===== src/rtl/sata_align_ins.sv =====
// ALIGN-pair insertion on the TX stream toward the phy and ALIGN stripping on the RX stream.
// Optional receive statistics counters are compiled in when SATA_ALIGN_STATS_EN is defined.
module sata_align_ins #(
  parameter int DATA_BYTE_WIDTH = 4,
  parameter int ALIGN_PERIOD    = 256
) (
  input  logic        clk,
  input  logic        rst,
  input  logic        phy_ready,
  input  logic [31:0] tx_data_in,
  input  logic [3:0]  tx_charisk_in,
  input  logic        tx_valid_in,
  output logic        tx_ready_out,
  output logic [31:0] phy_data_out,
  output logic [3:0]  phy_charisk_out,
  input  logic [31:0] phy_data_in,
  input  logic [3:0]  phy_charisk_in,
  input  logic [3:0]  phy_err_in,
  output logic [31:0] rx_data_out,
  output logic [3:0]  rx_charisk_out,
  output logic        rx_valid_out,
`ifdef SATA_ALIGN_STATS_EN
  input  logic        stats_clr,
  output logic [15:0] rx_align_cnt,
  output logic [15:0] rx_err_cnt,
`endif
  output logic        rx_err_out
);

  localparam logic [31:0] ALIGN_PRIM = 32'h7B4A4ABC;
  localparam logic [31:0] SYNC_PRIM  = 32'hB5B5957C;
  localparam logic [3:0]  PRIM_K     = 4'b0001;
  localparam logic [7:0]  CNT_LAST   = 8'(ALIGN_PERIOD - 1);

  generate
    if (DATA_BYTE_WIDTH != 4) begin : g_bad_width
      $error("sata_align_ins: DATA_BYTE_WIDTH must be 4");
    end
    if (ALIGN_PERIOD < 4 || ALIGN_PERIOD > 256) begin : g_bad_period
      $error("sata_align_ins: ALIGN_PERIOD must be in 4..256");
    end
  endgenerate

  logic [7:0] cnt;
  logic       rx_is_align;

  // Slot counter: slots 0 and 1 of every period carry the ALIGN pair.
  always_ff @(posedge clk or posedge rst) begin
    if (rst) begin
      cnt <= 8'd0;
    end else if (!phy_ready || cnt == CNT_LAST) begin
      cnt <= 8'd0;
    end else begin
      cnt <= cnt + 8'd1;
    end
  end

  assign tx_ready_out = phy_ready & (cnt >= 8'd2);

  always_ff @(posedge clk or posedge rst) begin
    if (rst) begin
      phy_data_out    <= ALIGN_PRIM;
      phy_charisk_out <= PRIM_K;
    end else if (!phy_ready || cnt < 8'd2) begin
      phy_data_out    <= ALIGN_PRIM;
      phy_charisk_out <= PRIM_K;
    end else if (tx_valid_in && tx_ready_out) begin
      phy_data_out    <= tx_data_in;
      phy_charisk_out <= tx_charisk_in;
    end else begin
      phy_data_out    <= SYNC_PRIM;
      phy_charisk_out <= PRIM_K;
    end
  end

  assign rx_is_align = (phy_charisk_in == PRIM_K) && (phy_data_in == ALIGN_PRIM);

  always_ff @(posedge clk or posedge rst) begin
    if (rst) begin
      rx_data_out    <= 32'd0;
      rx_charisk_out <= 4'd0;
      rx_valid_out   <= 1'b0;
      rx_err_out     <= 1'b0;
    end else begin
      rx_data_out    <= phy_data_in;
      rx_charisk_out <= phy_charisk_in;
      rx_valid_out   <= phy_ready & ~rx_is_align;
      rx_err_out     <= phy_ready & (|phy_err_in);
    end
  end

`ifdef SATA_ALIGN_STATS_EN
  // Counters track the input side, so they lead the matching rx_* outputs by one cycle.
  always_ff @(posedge clk or posedge rst) begin
    if (rst) begin
      rx_align_cnt <= 16'd0;
      rx_err_cnt   <= 16'd0;
    end else if (stats_clr) begin
      rx_align_cnt <= 16'd0;
      rx_err_cnt   <= 16'd0;
    end else begin
      if (phy_ready && rx_is_align && rx_align_cnt != 16'hFFFF) begin
        rx_align_cnt <= rx_align_cnt + 16'd1;
      end
      if (phy_ready && (|phy_err_in) && rx_err_cnt != 16'hFFFF) begin
        rx_err_cnt <= rx_err_cnt + 16'd1;
      end
    end
  end
`endif

endmodule


===== config.mk =====
export PLATFORM = asap7
export DESIGN_NAME = sata_align_ins
export DESIGN_NICKNAME = d
export VERILOG_FILES = /design/src/rtl/sata_align_ins.sv
export SDC_FILE = /design/constraint.sdc
export NUM_CORES = 1
export LEC_CHECK = 0
export BUFFER_PORTS_ARGS = -buffer_cell BUFx2_ASAP7_75t_R
export CORE_MARGIN = 1
export CORE_UTILIZATION = 52
export CORNER = BC
export CTS_CLUSTER_DIAMETER = 15
export DETAILED_ROUTE_END_ITERATION = 10
export GPL_TIMING_DRIVEN = 0
export PLACE_DENSITY_LB_ADDON = 0.05
export SLEW_MARGIN = 15
export SYNTH_ARGS = -nofsm -noshare
export SYNTH_HDL_FRONTEND = slang
export SYNTH_SLANG_ARGS = --single-unit

===== constraint.sdc =====
# times in ps, capacitances in fF
create_clock -name clk -period 560 [get_ports clk]
set_input_delay 112 -clock clk [delete_from_list [all_inputs] [get_ports clk]]
set_output_delay 112 -clock clk [all_outputs]
set_load 1 [all_outputs]

===== asap7_excerpts/config.mk =====
# From asap7/config.mk (excerpt)
# A value set with ?= is a default, which the design's own settings replace.
export DONT_USE_CELLS          = *x1p*_ASAP7* *xp*_ASAP7*
export DONT_USE_CELLS          += SDF* ICG*
export PLACE_DENSITY ?= 0.60
export MIN_ROUTING_LAYER       ?= M2
export MIN_CLK_ROUTING_LAYER   ?= M4
export MAX_ROUTING_LAYER       ?= M7

===== asap7_excerpts/tech.lef =====
# From asap7/lef/asap7_tech_1x_201209.lef (excerpt)
LAYER M2
  TYPE ROUTING ;
  DIRECTION HORIZONTAL ;
  WIDTH 0.018 ;
  PITCH 0.045 0.036 ;
END M2
LAYER M3
  TYPE ROUTING ;
  DIRECTION VERTICAL ;
  PITCH 0.036 ;
  WIDTH 0.018 ;
END M3
LAYER M4
  TYPE ROUTING ;
  DIRECTION HORIZONTAL ;
  PITCH 0.048 ;
  WIDTH 0.024 ;
END M4
LAYER M5
  TYPE ROUTING ;
  DIRECTION VERTICAL ;
  PITCH 0.048 ;
  WIDTH 0.024 ;
END M5
LAYER M6
  TYPE ROUTING ;
  DIRECTION HORIZONTAL ;
  PITCH 0.064 ;
  WIDTH 0.032 ;
END M6
LAYER M7
  TYPE ROUTING ;
  DIRECTION VERTICAL ;
  PITCH 0.064 ;
  WIDTH 0.032 ;
  TYPE ROUTING ;
  DIRECTION VERTICAL ;
END M7
# From asap7/lef/asap7sc7p5t_28_R_1x_220121a.lef (excerpt)
SITE asap7sc7p5t
  CLASS CORE ;
  SIZE 0.054 BY 0.270 ;
END asap7sc7p5t

===== asap7_excerpts/setRC.tcl =====
# From asap7/setRC.tcl (excerpt)
# Resistance in kohm and capacitance in fF, per um of wire. Final timing uses extracted values instead.
set_layer_rc -layer M2 -resistance 4.62311E-02 -capacitance 1.84542E-01
set_layer_rc -layer M3 -resistance 3.63251E-02 -capacitance 1.53955E-01
set_layer_rc -layer M4 -resistance 2.03083E-02 -capacitance 1.89434E-01
set_layer_rc -layer M5 -resistance 1.93005E-02 -capacitance 1.71593E-01
set_layer_rc -layer M6 -resistance 1.18619E-02 -capacitance 1.76146E-01
set_layer_rc -layer M7 -resistance 1.25311E-02 -capacitance 1.47030E-01
set_wire_rc -signal -resistance 3.23151E-02 -capacitance 1.73323E-01
set_wire_rc -clock -resistance 5.13971E-02 -capacitance 1.44549E-01

===== asap7_excerpts/cells.lib =====
/* An excerpt, not the whole library; the values are those that the flow read. It holds, for a
   selection of cell families, the type with the most instances after synthesis of run 1. Some cells
   of the worst setup path after synthesis of run 1 are included. Delay tables are given for some
   arcs of that path, cut to the rows and columns near its slews and loads. Of an arc's conditions,
   only those that set its delay on the path are kept. The other tables are samples, cut to their
   first index points. All files have the units and conditions of the first. Everything else is left
   out. */
/* asap7/lib/NLDM/asap7sc7p5t_AO_RVT_FF_nldm_211120.lib.gz */
library (asap7sc7p5t_AO_RVT_FF_nldm_211120) {
  delay_model : table_lookup;
  capacitive_load_unit (1,ff);
  leakage_power_unit : "1pW";
  time_unit : "1ps";
  voltage_unit : "1V";
  nom_temperature : 0;
  nom_voltage : 0.77;
  operating_conditions (PVT_0P77V_0C) {
    process : 1;
    temperature : 0;
    voltage : 0.77;
  }
  lu_table_template (delay_template_7x7_x1) {
    variable_1 : input_net_transition;
    variable_2 : total_output_net_capacitance;
  }
  cell (AO21x1_ASAP7_75t_R) {
    area : 0.08748;
    pin (Y) {
      direction : output;
      function : "(A1 * A2) + (B)";
      timing () {
        related_pin : "B";
        timing_sense : positive_unate;
        timing_type : combinational;
        when : "(!A1 * A2)";
        cell_fall (delay_template_7x7_x1) {
          index_1 ("5, 10");
          index_2 ("0.72, 1.44");
          values ( \
            "14.9859, 17.1689", \
            "16.1007, 18.2854" \
          );
        }
      }
    }
    pin (A1) {
      direction : input;
      capacitance : 0.620008;
      rise_capacitance : 0.620008;
      fall_capacitance : 0.611597;
    }
    pin (A2) {
      direction : input;
      capacitance : 0.634173;
      rise_capacitance : 0.634173;
      fall_capacitance : 0.634001;
    }
    pin (B) {
      direction : input;
      capacitance : 0.634463;
      rise_capacitance : 0.626818;
      fall_capacitance : 0.634463;
    }
  }
}
/* asap7/lib/NLDM/asap7sc7p5t_INVBUF_RVT_FF_nldm_220122.lib.gz */
library (asap7sc7p5t_INVBUF_RVT_FF_nldm_211120) {
  lu_table_template (delay_template_7x7_x1) {
    variable_1 : input_net_transition;
    variable_2 : total_output_net_capacitance;
  }
  cell (BUFx3_ASAP7_75t_R) {
    area : 0.08748;
    pin (Y) {
      direction : output;
      function : "A";
      timing () {
        related_pin : "A";
        timing_sense : positive_unate;
        timing_type : combinational;
        cell_fall (delay_template_7x7_x1) {
          index_1 ("5, 10");
          index_2 ("5.76, 11.52");
          values ( \
            "16.5021, 21.2998", \
            "18.1104, 22.91" \
          );
        }
      }
    }
    pin (A) {
      direction : input;
      capacitance : 0.693513;
      rise_capacitance : 0.693366;
      fall_capacitance : 0.693513;
    }
  }
  cell (BUFx4f_ASAP7_75t_R) {
    area : 0.11664;
    pin (Y) {
      direction : output;
      function : "A";
      timing () {
        related_pin : "A";
        timing_sense : positive_unate;
        timing_type : combinational;
        cell_rise (delay_template_7x7_x1) {
          index_1 ("10, 20, 40");
          index_2 ("5.76, 11.52");
          values ( \
            "16.171, 20.2855", \
            "18.815, 22.9114", \
            "22.4149, 26.6022" \
          );
        }
      }
    }
    pin (A) {
      direction : input;
      capacitance : 1.08995;
      rise_capacitance : 1.08995;
      fall_capacitance : 1.08939;
    }
  }
  cell (INVx1_ASAP7_75t_R) {
    area : 0.04374;
    leakage_power () {
      value : 32.6162;
    }
    pin (Y) {
      direction : output;
      function : "!A";
      timing () {
        related_pin : "A";
        timing_sense : negative_unate;
        timing_type : combinational;
        cell_fall (delay_template_7x7_x1) {
          index_1 ("5, 10");
          index_2 ("0.72, 1.44");
          values ( \
            "4.69356, 6.37879", \
            "5.91043, 7.93671" \
          );
        }
      }
    }
    pin (A) {
      direction : input;
      capacitance : 0.683716;
      rise_capacitance : 0.683678;
      fall_capacitance : 0.683716;
    }
  }
}
/* asap7/lib/NLDM/asap7sc7p5t_OA_RVT_FF_nldm_211120.lib.gz */
library (asap7sc7p5t_OA_RVT_FF_nldm_211120) {
  cell (OA21x2_ASAP7_75t_R) {
    area : 0.10206;
    leakage_power () {
      value : 118.393;
    }
    pin (Y) {
      direction : output;
      function : "(A1 * B) + (A2 * B)";
    }
    pin (A1) {
      direction : input;
      capacitance : 0.618357;
      rise_capacitance : 0.61012;
      fall_capacitance : 0.618357;
    }
    pin (A2) {
      direction : input;
      capacitance : 0.64849;
      rise_capacitance : 0.64849;
      fall_capacitance : 0.648421;
    }
    pin (B) {
      direction : input;
      capacitance : 0.636321;
      rise_capacitance : 0.636321;
      fall_capacitance : 0.629252;
    }
  }
}
/* asap7/lib/NLDM/asap7sc7p5t_SEQ_RVT_FF_nldm_220123.lib */
library (asap7sc7p5t_SEQ_RVT_FF_nldm_220123) {
  power_lut_template (passive_power_template_7x1) {
    variable_1 : input_transition_time;
  }
  cell (DFFASRHQNx1_ASAP7_75t_R) {
    area : 0.37908;
    leakage_power () {
      value : 190.671;
    }
    pin (QN) {
      direction : output;
      function : "IQN";
    }
    pin (CLK) {
      direction : input;
      capacitance : 0.503152;
      rise_capacitance : 0.503152;
      fall_capacitance : 0.502958;
      internal_power () {
        when : "(!D * !RESETN * !SETN * !QN)";
        rise_power (passive_power_template_7x1) {
          index_1 ("5, 10");
          values ( \
            "0.3345, 0.32966" \
          );
        }
      }
    }
    pin (D) {
      direction : input;
      capacitance : 0.623429;
      rise_capacitance : 0.623429;
      fall_capacitance : 0.620511;
    }
    pin (RESETN) {
      direction : input;
      capacitance : 0.802909;
      rise_capacitance : 0.802909;
      fall_capacitance : 0.800303;
    }
    pin (SETN) {
      direction : input;
      capacitance : 1.16446;
      rise_capacitance : 1.16211;
      fall_capacitance : 1.16446;
    }
    ff (IQN,IQNN) {
      clear : "!SETN";
      clocked_on : "CLK";
      next_state : "!D";
      preset : "!RESETN";
    }
  }
}

# Use of the excerpt's cells after synthesis of run 1
synth_cells_by_type:
  columns: ["cell_type", "n", "total_area_um2"]
  rows:
  - ["INVx1", 87, 3.805]
  - ["DFFASRHQNx1", 82, 31.085]
  - ["OA21x2", 12, 1.225]
  - ["AO21x1", 11, 0.962]
  - ["BUFx4f", 1, 0.117]
  - ["BUFx3", 1, 0.087]
  - ["types not in the excerpt (14)", 59, 5.701]
  - ["all cells", 253, 42.982]

# Slew, load and delay along the worst setup path after synthesis of run 1
# No wires, ideal clock.
synth_launch:
  kind: "input -> output"
  input_arrival_ps: 112.0
synth_path_arcs:
  columns: ["cell_type", "arc", "edge_in_out", "input_transition_ps", "load_fF", "arc_delay_ps"]
  rows:
  - ["INVx1", "A->Y", "rise->fall", 0.0, 0.63, 3.3]
  - ["AO21x1", "B->Y", "fall->fall", 3.7, 0.69, 14.6]
  - ["BUFx3", "A->Y", "fall->fall", 7.1, 7.71, 18.8]
  - ["INVx3", "A->Y", "fall->rise", 15.9, 6.87, 12.8]
  - ["BUFx4f", "A->Y", "rise->rise", 17.2, 6.73, 18.8]
synth_capture:
  t_arrival_ps: 180.3
  required_ps: 448.0
  setup_slack_ps: 267.7

==> metrics.txt, run 1 <==
Worst VDD drop=1770 µV; Hold-fix buffers, CTS=0; total grt overflow=0; critical path arrival=218 ps; port bufs=153; core area=80.35 µm²; Hold Path Class=reg -> reg; fin crit period=329.6 ps; crit-path max FO=10; Placer Congestion=0.5428; drt via density=5.263; yosys warns=1; Slew HR=75.41%; largest net degree at the start of global routing=39; clock tree buffer depth=2; CTS tree=done; row cnt=33; Core Util, Final=77.08%; DRT Wirelength=868 µm; CTS clk-pin slew, worst paths=30 ps; First-pass DRT Iterations=4; io pins=155; worst skew pair latency=48 ps; Final Hold Viols=0; design area=61.94 µm²; wire per inst=1.520 µm; total die area=123.0 µm²; RSZ-0062 raised after global routing=no; status=finished, final reports clean; Fin Clk Skew=4.099 ps; most frequent cells in the layout=BUFx2, INVx1, DFFASRHQNx1, TIEHIx1, OA21x2; postcts setup bufs=0; Layout fillers=439; Final Net Count=580; Final setup viols=0; H-tree lvl count=3; max_cap viols=0; Least-Margin Pin Slew=78.70 ps; placed cell count=555; Seq cells post-synth=82; n_diodes=0; Total Routing Usage GR=9.050%; vias in the first global route=3016; wl on M2=238 µm; Setup CP Type=reg -> out; synthesized area=42.98 µm²; Die Y=11.09 µm; post-synthesis average cell area=0.1699 µm²; pre-CTS setup slack=231.1 ps; DR WL M3=396 µm; commonest non-fill, non-tap cell in the layout=BUFx2; Reg-to-Reg Start=cnt[1]; pwr/cell area=6157 nW/µm²; crit path capture type=output pin; M4 WL=127 µm; Hold Slack=52.18 ps; Fin Setup TNS=0 ps; layout overhead on the synthesized area=44.10%; first-pass GRT wire length=1.376 mm; Initial Utilization=53.49%; fin worst setup slack=230.4 ps; sequential share of the synthesized area=72.32%; total CTS buffers=9; synth unique cells=20; Non-Filler Instances=571; worst path required time=448 ps; post-DP HPWL=715.6 µm; clk sinks=82; Area after DPL=60.26 µm²; Final Cycle Share=58.85%; # resized after CTS=0; Detailed Route Iter0 Violations=66; Antenna Violating Nets Remaining=0; DRC errors left=0; Hold Crit Start=cnt[3]; layout cell share with drive strength beyond 1=40.00%; die width=11.09 µm; CP Launch Type=flip-flop; CTS Root Cell=BUFx2; area share of the largest cell type after synthesis=72.32%; Pleak=27.11 nW; synth top area cells=DFFASRHQNx1, INVx1, OA21x2, OR4x1, AND3x1; CP startpoint=cnt[4]; Pins Over Slew Limit=0; Power, Total=381.4 µW; vias=3005; Synth area leader=DFFASRHQNx1; fmax=3.034 GHz; post-synthesis cell count=253
routing by layer:
layer	GRT usage (%)	share of wire, %
M2	16.62	27
M4	4.829	15
M5	6.962	12
M7	0	0
M3	16.91	46
M6	0	0
flip-flops by register name, indices dropped and copies added (netlist names):
name             count
cnt                  8
phy_charisk_out      4
phy_data_out        32
rx_charisk_out       4
rx_data_out         32
rx_err_out           1
rx_valid_out         1
worst paths after layout:
check	to	slack [ps]	depth (start not counted)
setup / recovery	tx_ready_out	230	6
hold / removal	cnt[3]	52	2
setup reg to reg	cnt[7]	371	4
hold reg to reg	cnt[3]	52	2
max in group asynchronous	phy_data_out[2]	406	3
min in group asynchronous	rx_data_out[19]	75	2
logic make-up after synthesis:
| group | share of synthesized area (%) |
|---|---|
| buf+inv | 10.52 |
| xor+xnor | 1.119 |
| compound gates | 6.140 |
| simple gates | 9.803 |
| flops | 72.32 |
| other cells | 0.1018 |
power breakdown:
part,switching [mW],internal (mW)
registers,0.00421,0.178
clock network,0.0793,0.0596
logic,0.0302,0.0304
total,0.114,0.268
critical path: stages, from the launching register on:
cell,delay (ps)
DFFASRHQNx1,58
AND4x1,26
AO21x1,14
BUFx3,19
INVx3,14
BUFx4f,20
BUFx2,16
layout make-up:
class                   count  area, µm²  area share (%)
plain buffers               8     0.6415           1.036
tie cells                  82      3.587           5.791
flip-flops and latches     82      31.08           50.19
clock inverters             4     0.3791          0.6121
well taps                  66      1.925           3.107
clock buffers              12      1.298           2.095
multi-input cells          74      7.334           11.84
inverters                  88      3.893           6.285
repair buffers            155      11.80           19.04
cell usage after synthesis, drive strengths merged:
cell type and number:
INV 88, DFFASRHQN 82, OA21 12, AND3 11
AO21 11, OR3 10, OR4 10, BUF 8
NAND2 6, AND2 5, XOR2 3, OAI21 2
OR5 2, AND4 1, OA31 1, TIEHI 1
Note: power is estimated with default switching activity, not from simulation.
==> inputs of run 2 (changes only) <==
--- a/config.mk
+++ b/config.mk
@@ -7,7 +7,7 @@
 export LEC_CHECK = 0
 export BUFFER_PORTS_ARGS = -buffer_cell BUFx2_ASAP7_75t_R
 export CORE_MARGIN = 1
-export CORE_UTILIZATION = 52
+export CORE_UTILIZATION = 48
 export CORNER = BC
 export CTS_CLUSTER_DIAMETER = 15
 export DETAILED_ROUTE_END_ITERATION = 10
==> constraint.sdc (replaced) <==
# times in ps, capacitances in fF
create_clock -name clk -period 325 [get_ports clk]
set_input_delay 65 -clock clk [delete_from_list [all_inputs] [get_ports clk]]
set_output_delay 65 -clock clk [all_outputs]
set_load 1 [all_outputs]
==> metrics.txt, run 2 (synthesis gave the netlist of run 1 again) <==
port bufs=153 (unchanged); fin crit period=282.2 ps; CTS tree=done; core area=86.26 µm² (+7.3%); H-tree lvl count=3 (unchanged); max_cap viols=0 (unchanged); io pins=155 (unchanged); wire per inst=1.515 µm (-0.35%); post-DP HPWL=720.2 µm (+0.64%); n_diodes=0 (unchanged); clock tree buffer depth=2 (unchanged); commonest non-fill, non-tap cell in the layout=BUFx2; DRC errors left=0 (unchanged); Slew HR=81.70% (+6.3 points); total die area=131.4 µm² (+6.8%); Total Routing Usage GR=8.307% (-0.74 points); total CTS buffers=9 (unchanged); Worst VDD drop=2791 µV (+58%); hold path cells=1 (-1); DRT Wirelength=868 µm (unchanged); pwr/cell area=10220 nW/µm² (+66%); worst skew pair latency=47 ps (about the same); Die Y=11.46 µm (+3.3%); Least-Margin Pin Slew=58.57 ps (-20.13 ps); layout overhead on the synthesized area=43.76%; Fin Clk Skew=4.476 ps (+0.3772 ps); Detailed Route Iter0 Violations=74 (+12%); row cnt=34 (+3.0%); die width=11.46 µm (+3.3%); total grt overflow=0 (unchanged); Final setup viols=0 (unchanged); Placer Congestion=0.5361 (-1.2%); most frequent cells in the layout=BUFx2, INVx1, DFFASRHQNx1, TIEHIx1, OA21x2; Hold-fix buffers, CTS=0 (unchanged); status=finished, final reports clean; Final Hold Viols=0 (unchanged); layout cell share with drive strength beyond 1=40.00% (unchanged); Pins Over Slew Limit=0 (unchanged); Fin Setup TNS=0 ps (unchanged); First-pass DRT Iterations=2 (-2); Antenna Violating Nets Remaining=0 (unchanged); vias=2999 (-0.20%); vias in the first global route=2953 (-2.1%); postcts setup bufs=0 (unchanged); Setup CP Type=reg -> out; Hold Slack=13.25 ps (-38.94 ps); clk sinks=82 (unchanged); fmax=3.544 GHz; crit-path max FO=10 (unchanged); Final Cycle Share=86.83%; # resized after CTS=0 (unchanged); Hold Path Class=in -> reg; critical path arrival=217 ps (about the same); Area after DPL=60.32 µm² (about the same); R2R cell count=4 (unchanged); drt via density=5.234 (-0.55%); first-pass GRT wire length=1.385 mm (+0.65%); RSZ-0062 raised after global routing=no; Top Registers=phy_data_out: 32 flops, rx_data_out: 32 flops, cnt: 8 flops; CP Launch Type=flip-flop; crit path capture type=output pin; Final Net Count=580 (unchanged); largest net degree at the start of global routing=36 (-7.7%); Initial Utilization=49.83% (-3.7 points); worst-path cell chain=AND4x1, AO21x1, BUFx3, INVx3, BUFx4f, BUFx2; Crit path largest cell delay=58 ps (about the same); Critical-path top delay cell=DFFASRHQNx1; design area=61.79 µm² (-0.24%); CTS clk-pin slew, worst paths=32 ps (+3 ps); Pleak=26.88 nW (-0.88%); worst path required time=260 ps (-188 ps); CTS Root Cell=BUFx2
## run 2: cell count changes in the layout (fill, tap and decap cells not counted), sizes merged
cell / delta
BUF: +1
INV: -1
## run 2: worst paths after layout
path	startpoint	end	slack, ps
hold reg to reg	cnt[3]	cnt[3]	52
setup / recovery	cnt[4]	tx_ready_out	43
min in group asynchronous	rst	rx_data_out[15]	26
hold / removal	phy_data_in[19]	rx_data_out[19]	13
setup reg to reg	cnt[1]	cnt[7]	138
max in group asynchronous	rst	phy_charisk_out[0]	226
## run 2: power breakdown
part / switching (mW) / leakage [nW] / internal, mW
clock: 0.128 / 1.05 / 0.0854
combinational: 0.0520 / 16.3 / 0.0523
sequential: 0.00724 / 9.52 / 0.306
## run 2: cell type report
type | count | area [µm²]
Tap cell | 68 | 1.983
Tie cell | 82 | 3.587
Sequential cell | 82 | 31.08
Inverter | 88 | 3.893
Buffer | 8 | 0.6415
Fill cell | 497 | 24.47
Multi-Input combinational cell | 74 | 7.334
Clock inverter | 3 | 0.2624
Clock buffer | 13 | 1.210
Timing Repair Buffer | 155 | 11.80
## run 2: critical path: cells and delay by family (launching register included)
kind / cells / cell delay [ps]
DFF: 1 / 58
buffers and inverters: 4 / 69
and+or+nand+nor: 1 / 26
AOI/OAI and AO/OA: 1 / 13
## run 2: metrics by stage
stage	total power, mW	worst slack, ps	util [%]	instances
final	0.6315	42.80	71.64	573
after global routing	0.6516	30.76	71.64	573
after CTS	0.6341	42.08	71.64	573
after detailed placement	0.4272	90.93	69.93	557
after global placement	0.4237	-33.55	69.17	555
after floorplan	0.3736	25.25	-	334
## run 2: routing by layer
metal  routed length, µm  up-vias  global-route usage (%)
M4                   122       90                   4.599
M3                   382      250                   14.94
M5                    86        0                   5.100
M1                     -     1153                       -
M2                   276     1506                   17.04
M7                     0        -                       0
M6                     0        0                       0
==> inputs of run 3 (changes only) <==
--- a/config.mk
+++ b/config.mk
@@ -6,6 +6,7 @@
 export NUM_CORES = 1
 export LEC_CHECK = 0
 export BUFFER_PORTS_ARGS = -buffer_cell BUFx2_ASAP7_75t_R
+export CORE_ASPECT_RATIO = 2
 export CORE_MARGIN = 1
 export CORE_UTILIZATION = 48
 export CORNER = BC
==> constraint.sdc (replaced) <==
# times in ps, capacitances in fF
create_clock -name clk -period 325 [get_ports clk]
set_input_delay 32.5 -clock clk [delete_from_list [all_inputs] [get_ports clk]]
set_output_delay 32.5 -clock clk [all_outputs]
set_load 1 [all_outputs]
==> metrics.txt, run 3 (synthesis gave the netlist of run 1 again) <==
Final Hold Viols=0 (unchanged); critical path arrival=215 ps (-3 ps); io pins=155 (unchanged); CTS clk-pin slew, worst paths=17 ps (-16 ps); wire per inst=1.460 µm (-3.6%); Initial Utilization=48.91% (-0.92 points); total CTS buffers=9 (unchanged); Top Registers=phy_data_out: 32 flops, rx_data_out: 32 flops, cnt: 8 flops; # resized after CTS=0 (unchanged); max_cap viols=0 (unchanged); layout cell share with drive strength beyond 1=50.25% (+10 points); CTS tree=done; Reg2Reg Setup Slack=139 ps (about the same); Least-Margin Pin Slew=79.88 ps (+21.31 ps); postcts setup bufs=0 (unchanged); sequential share of power=43.7% (-5.9 points); worst skew pair latency=46 ps (about the same); CTS Root Cell=BUFx4; most frequent cells in the layout=BUFx2, INVx1, DFFASRHQNx1, TIEHIx1, OA21x2; First-pass DRT Iterations=4 (+2); CP startpoint=cnt[4]; Setup CP Type=reg -> out; port bufs=153 (unchanged); crit path capture type=output pin; die width=8.691 µm (-24%); Non-Filler Instances=707 (+23%); RSZ-0062 raised after global routing=no; crit-path max FO=10 (unchanged); M4 WL=111 µm (-9.0%); Layout fillers=416 (-16%); Slew HR=75.04% (-6.7 points); Final setup viols=0 (unchanged); Die Y=15.38 µm (+34%); Total Routing Usage GR=10.02% (+1.7 points); P_sw=186.9 µW (-0.42%); layout overhead on the synthesized area=64.69%; Critical-path top delay cell=DFFASRHQNx1; pwr/cell area=10180 nW/µm² (-0.42%); Fin Clk Skew=2.614 ps (-1.862 ps); Final Net Count=684 (+18%); power share of the combinational group=18.6% (+2.1 points); worst-path cell chain=AND4x1, AO21x1, BUFx3, INVx3, BUFx4f, BUFx2; reg2reg end=cnt[7]; Worst VDD drop=3221 µV (+15%); core area=87.87 µm² (+1.9%); total die area=133.7 µm² (+1.8%); switch share=25.95% (-3.8 points); clock tree buffer depth=2 (unchanged); Fin Setup TNS=0 ps (unchanged); Final Cycle Share=76.02% (-11 points); first-pass GRT wire length=1.663 mm (+20%); fin crit period=247.1 ps (-35.15 ps); Reg-to-Reg Start=cnt[1]; DRC errors left=0 (unchanged); vias in the first global route=3733 (+26%); commonest non-fill, non-tap cell in the layout=BUFx2; Sequential Area=31.08 µm² (unchanged); fmax=4.048 GHz (+14%); post-DP HPWL=745.6 µm (+3.5%); Pleak=32.00 nW (+19%); row cnt=49 (+44%); H-tree lvl count=3 (unchanged); Multi-input gate area=7.334 µm² (unchanged); worst path required time=293 ps (+32 ps); wl on M2=270 µm (-2.2%); status=finished, final reports clean; DRT Wirelength=1.032 mm (+19%); drt via density=4.919 (-6.0%); DR WL M3=568 µm (+49%); clk sinks=82 (unchanged); Hold Path Class=in -> reg; Hold-fix buffers, CTS=101 (+101); R2R cell count=4 (unchanged); total grt overflow=0 (unchanged); n_diodes=0 (unchanged); placed cell count=587 (+5.4%); Power Internal=533.4 µW (+20%); Critical Path End=tx_ready_out; Antenna Violating Nets Remaining=0 (unchanged); Pins Over Slew Limit=0 (unchanged); clock share of power=37.8% (+3.9 points); Crit path largest cell delay=56 ps (-2 ps); vias=3478 (+16%); highest routed layer=M5; CP Launch Type=flip-flop; Placer Congestion=0.5575 (+4.0%); largest net degree at the start of global routing=39 (+8.3%); Detailed Route Iter0 Violations=33 (-55%)
[run 3: area by class of cell]
cell class                      count  area share (%)
Sequential cell                    82           43.91
Buffer                              8          0.9063
Clock buffer                       16           2.842
Multi-Input combinational cell     74           10.36
Timing Repair Buffer              259           27.37
Inverter                           88           5.499
Tap cell                           98           4.037
Tie cell                           82           5.067
[run 3: metrics by stage]
step	cell area [µm²]	setup WS, ps	hold WS (ps)	power (mW)	util (%)
2_1_floorplan	46.52	57.75	22.53	0.3736	-
3_3_place_gp	60.54	4.722	34.41	0.4238	68.89
3_5_place_dp	61.19	128.3	34.39	0.4273	69.64
4_1_cts	70.57	76.68	0.7146	0.7227	80.31
5_1_grt	70.79	67.60	0.08799	0.7417	80.55
6_report	70.79	77.95	2.186	0.7204	80.55
[run 3: how the worst min path moves through the flow]
stage | slack, ps | cells past startpoint | to | start
finish | 2 | 2 | phy_data_out[24] | tx_data_in[24]
global route | 0.09 | 2 | phy_data_out[28] | tx_data_in[28]
CTS | 0.7 | 2 | phy_data_out[4] | tx_data_in[4]
detailed placement | 34 | 1 | rx_data_out[0] | phy_data_in[0]
global placement | 34 | 1 | rx_data_out[13] | phy_data_in[13]
floorplan | 23 | 0 | rx_charisk_out[0] | phy_charisk_in[0]
[run 3: worst max-delay path: cells and delay by family, from the launching register on]
kind	cells	cell delay [ps]
buffers and inverters	4	70
DFF	1	56
and+or+nand+nor	1	27
AOI/OAI and AO/OA	1	14
[run 3: layer usage]
layer / GRT usage (%) / up-vias
M1: - / 1361
M2: 16.12 / 1776
M3: 23.26 / 251
M4: 4.680 / 90
M5: 4.747 / 0
M6: 0 / 0
M7: 0 / -
[run 3: power by group through the flow]
stage / clock (mW) / combinational [mW] / sequential, mW
after floorplan: 0 / 0.0509 / 0.323
after global placement: 0 / 0.100 / 0.324
after detailed placement: 0 / 0.105 / 0.322
after CTS: 0.276 / 0.132 / 0.315
after global routing: 0.285 / 0.141 / 0.315
final: 0.272 / 0.134 / 0.314
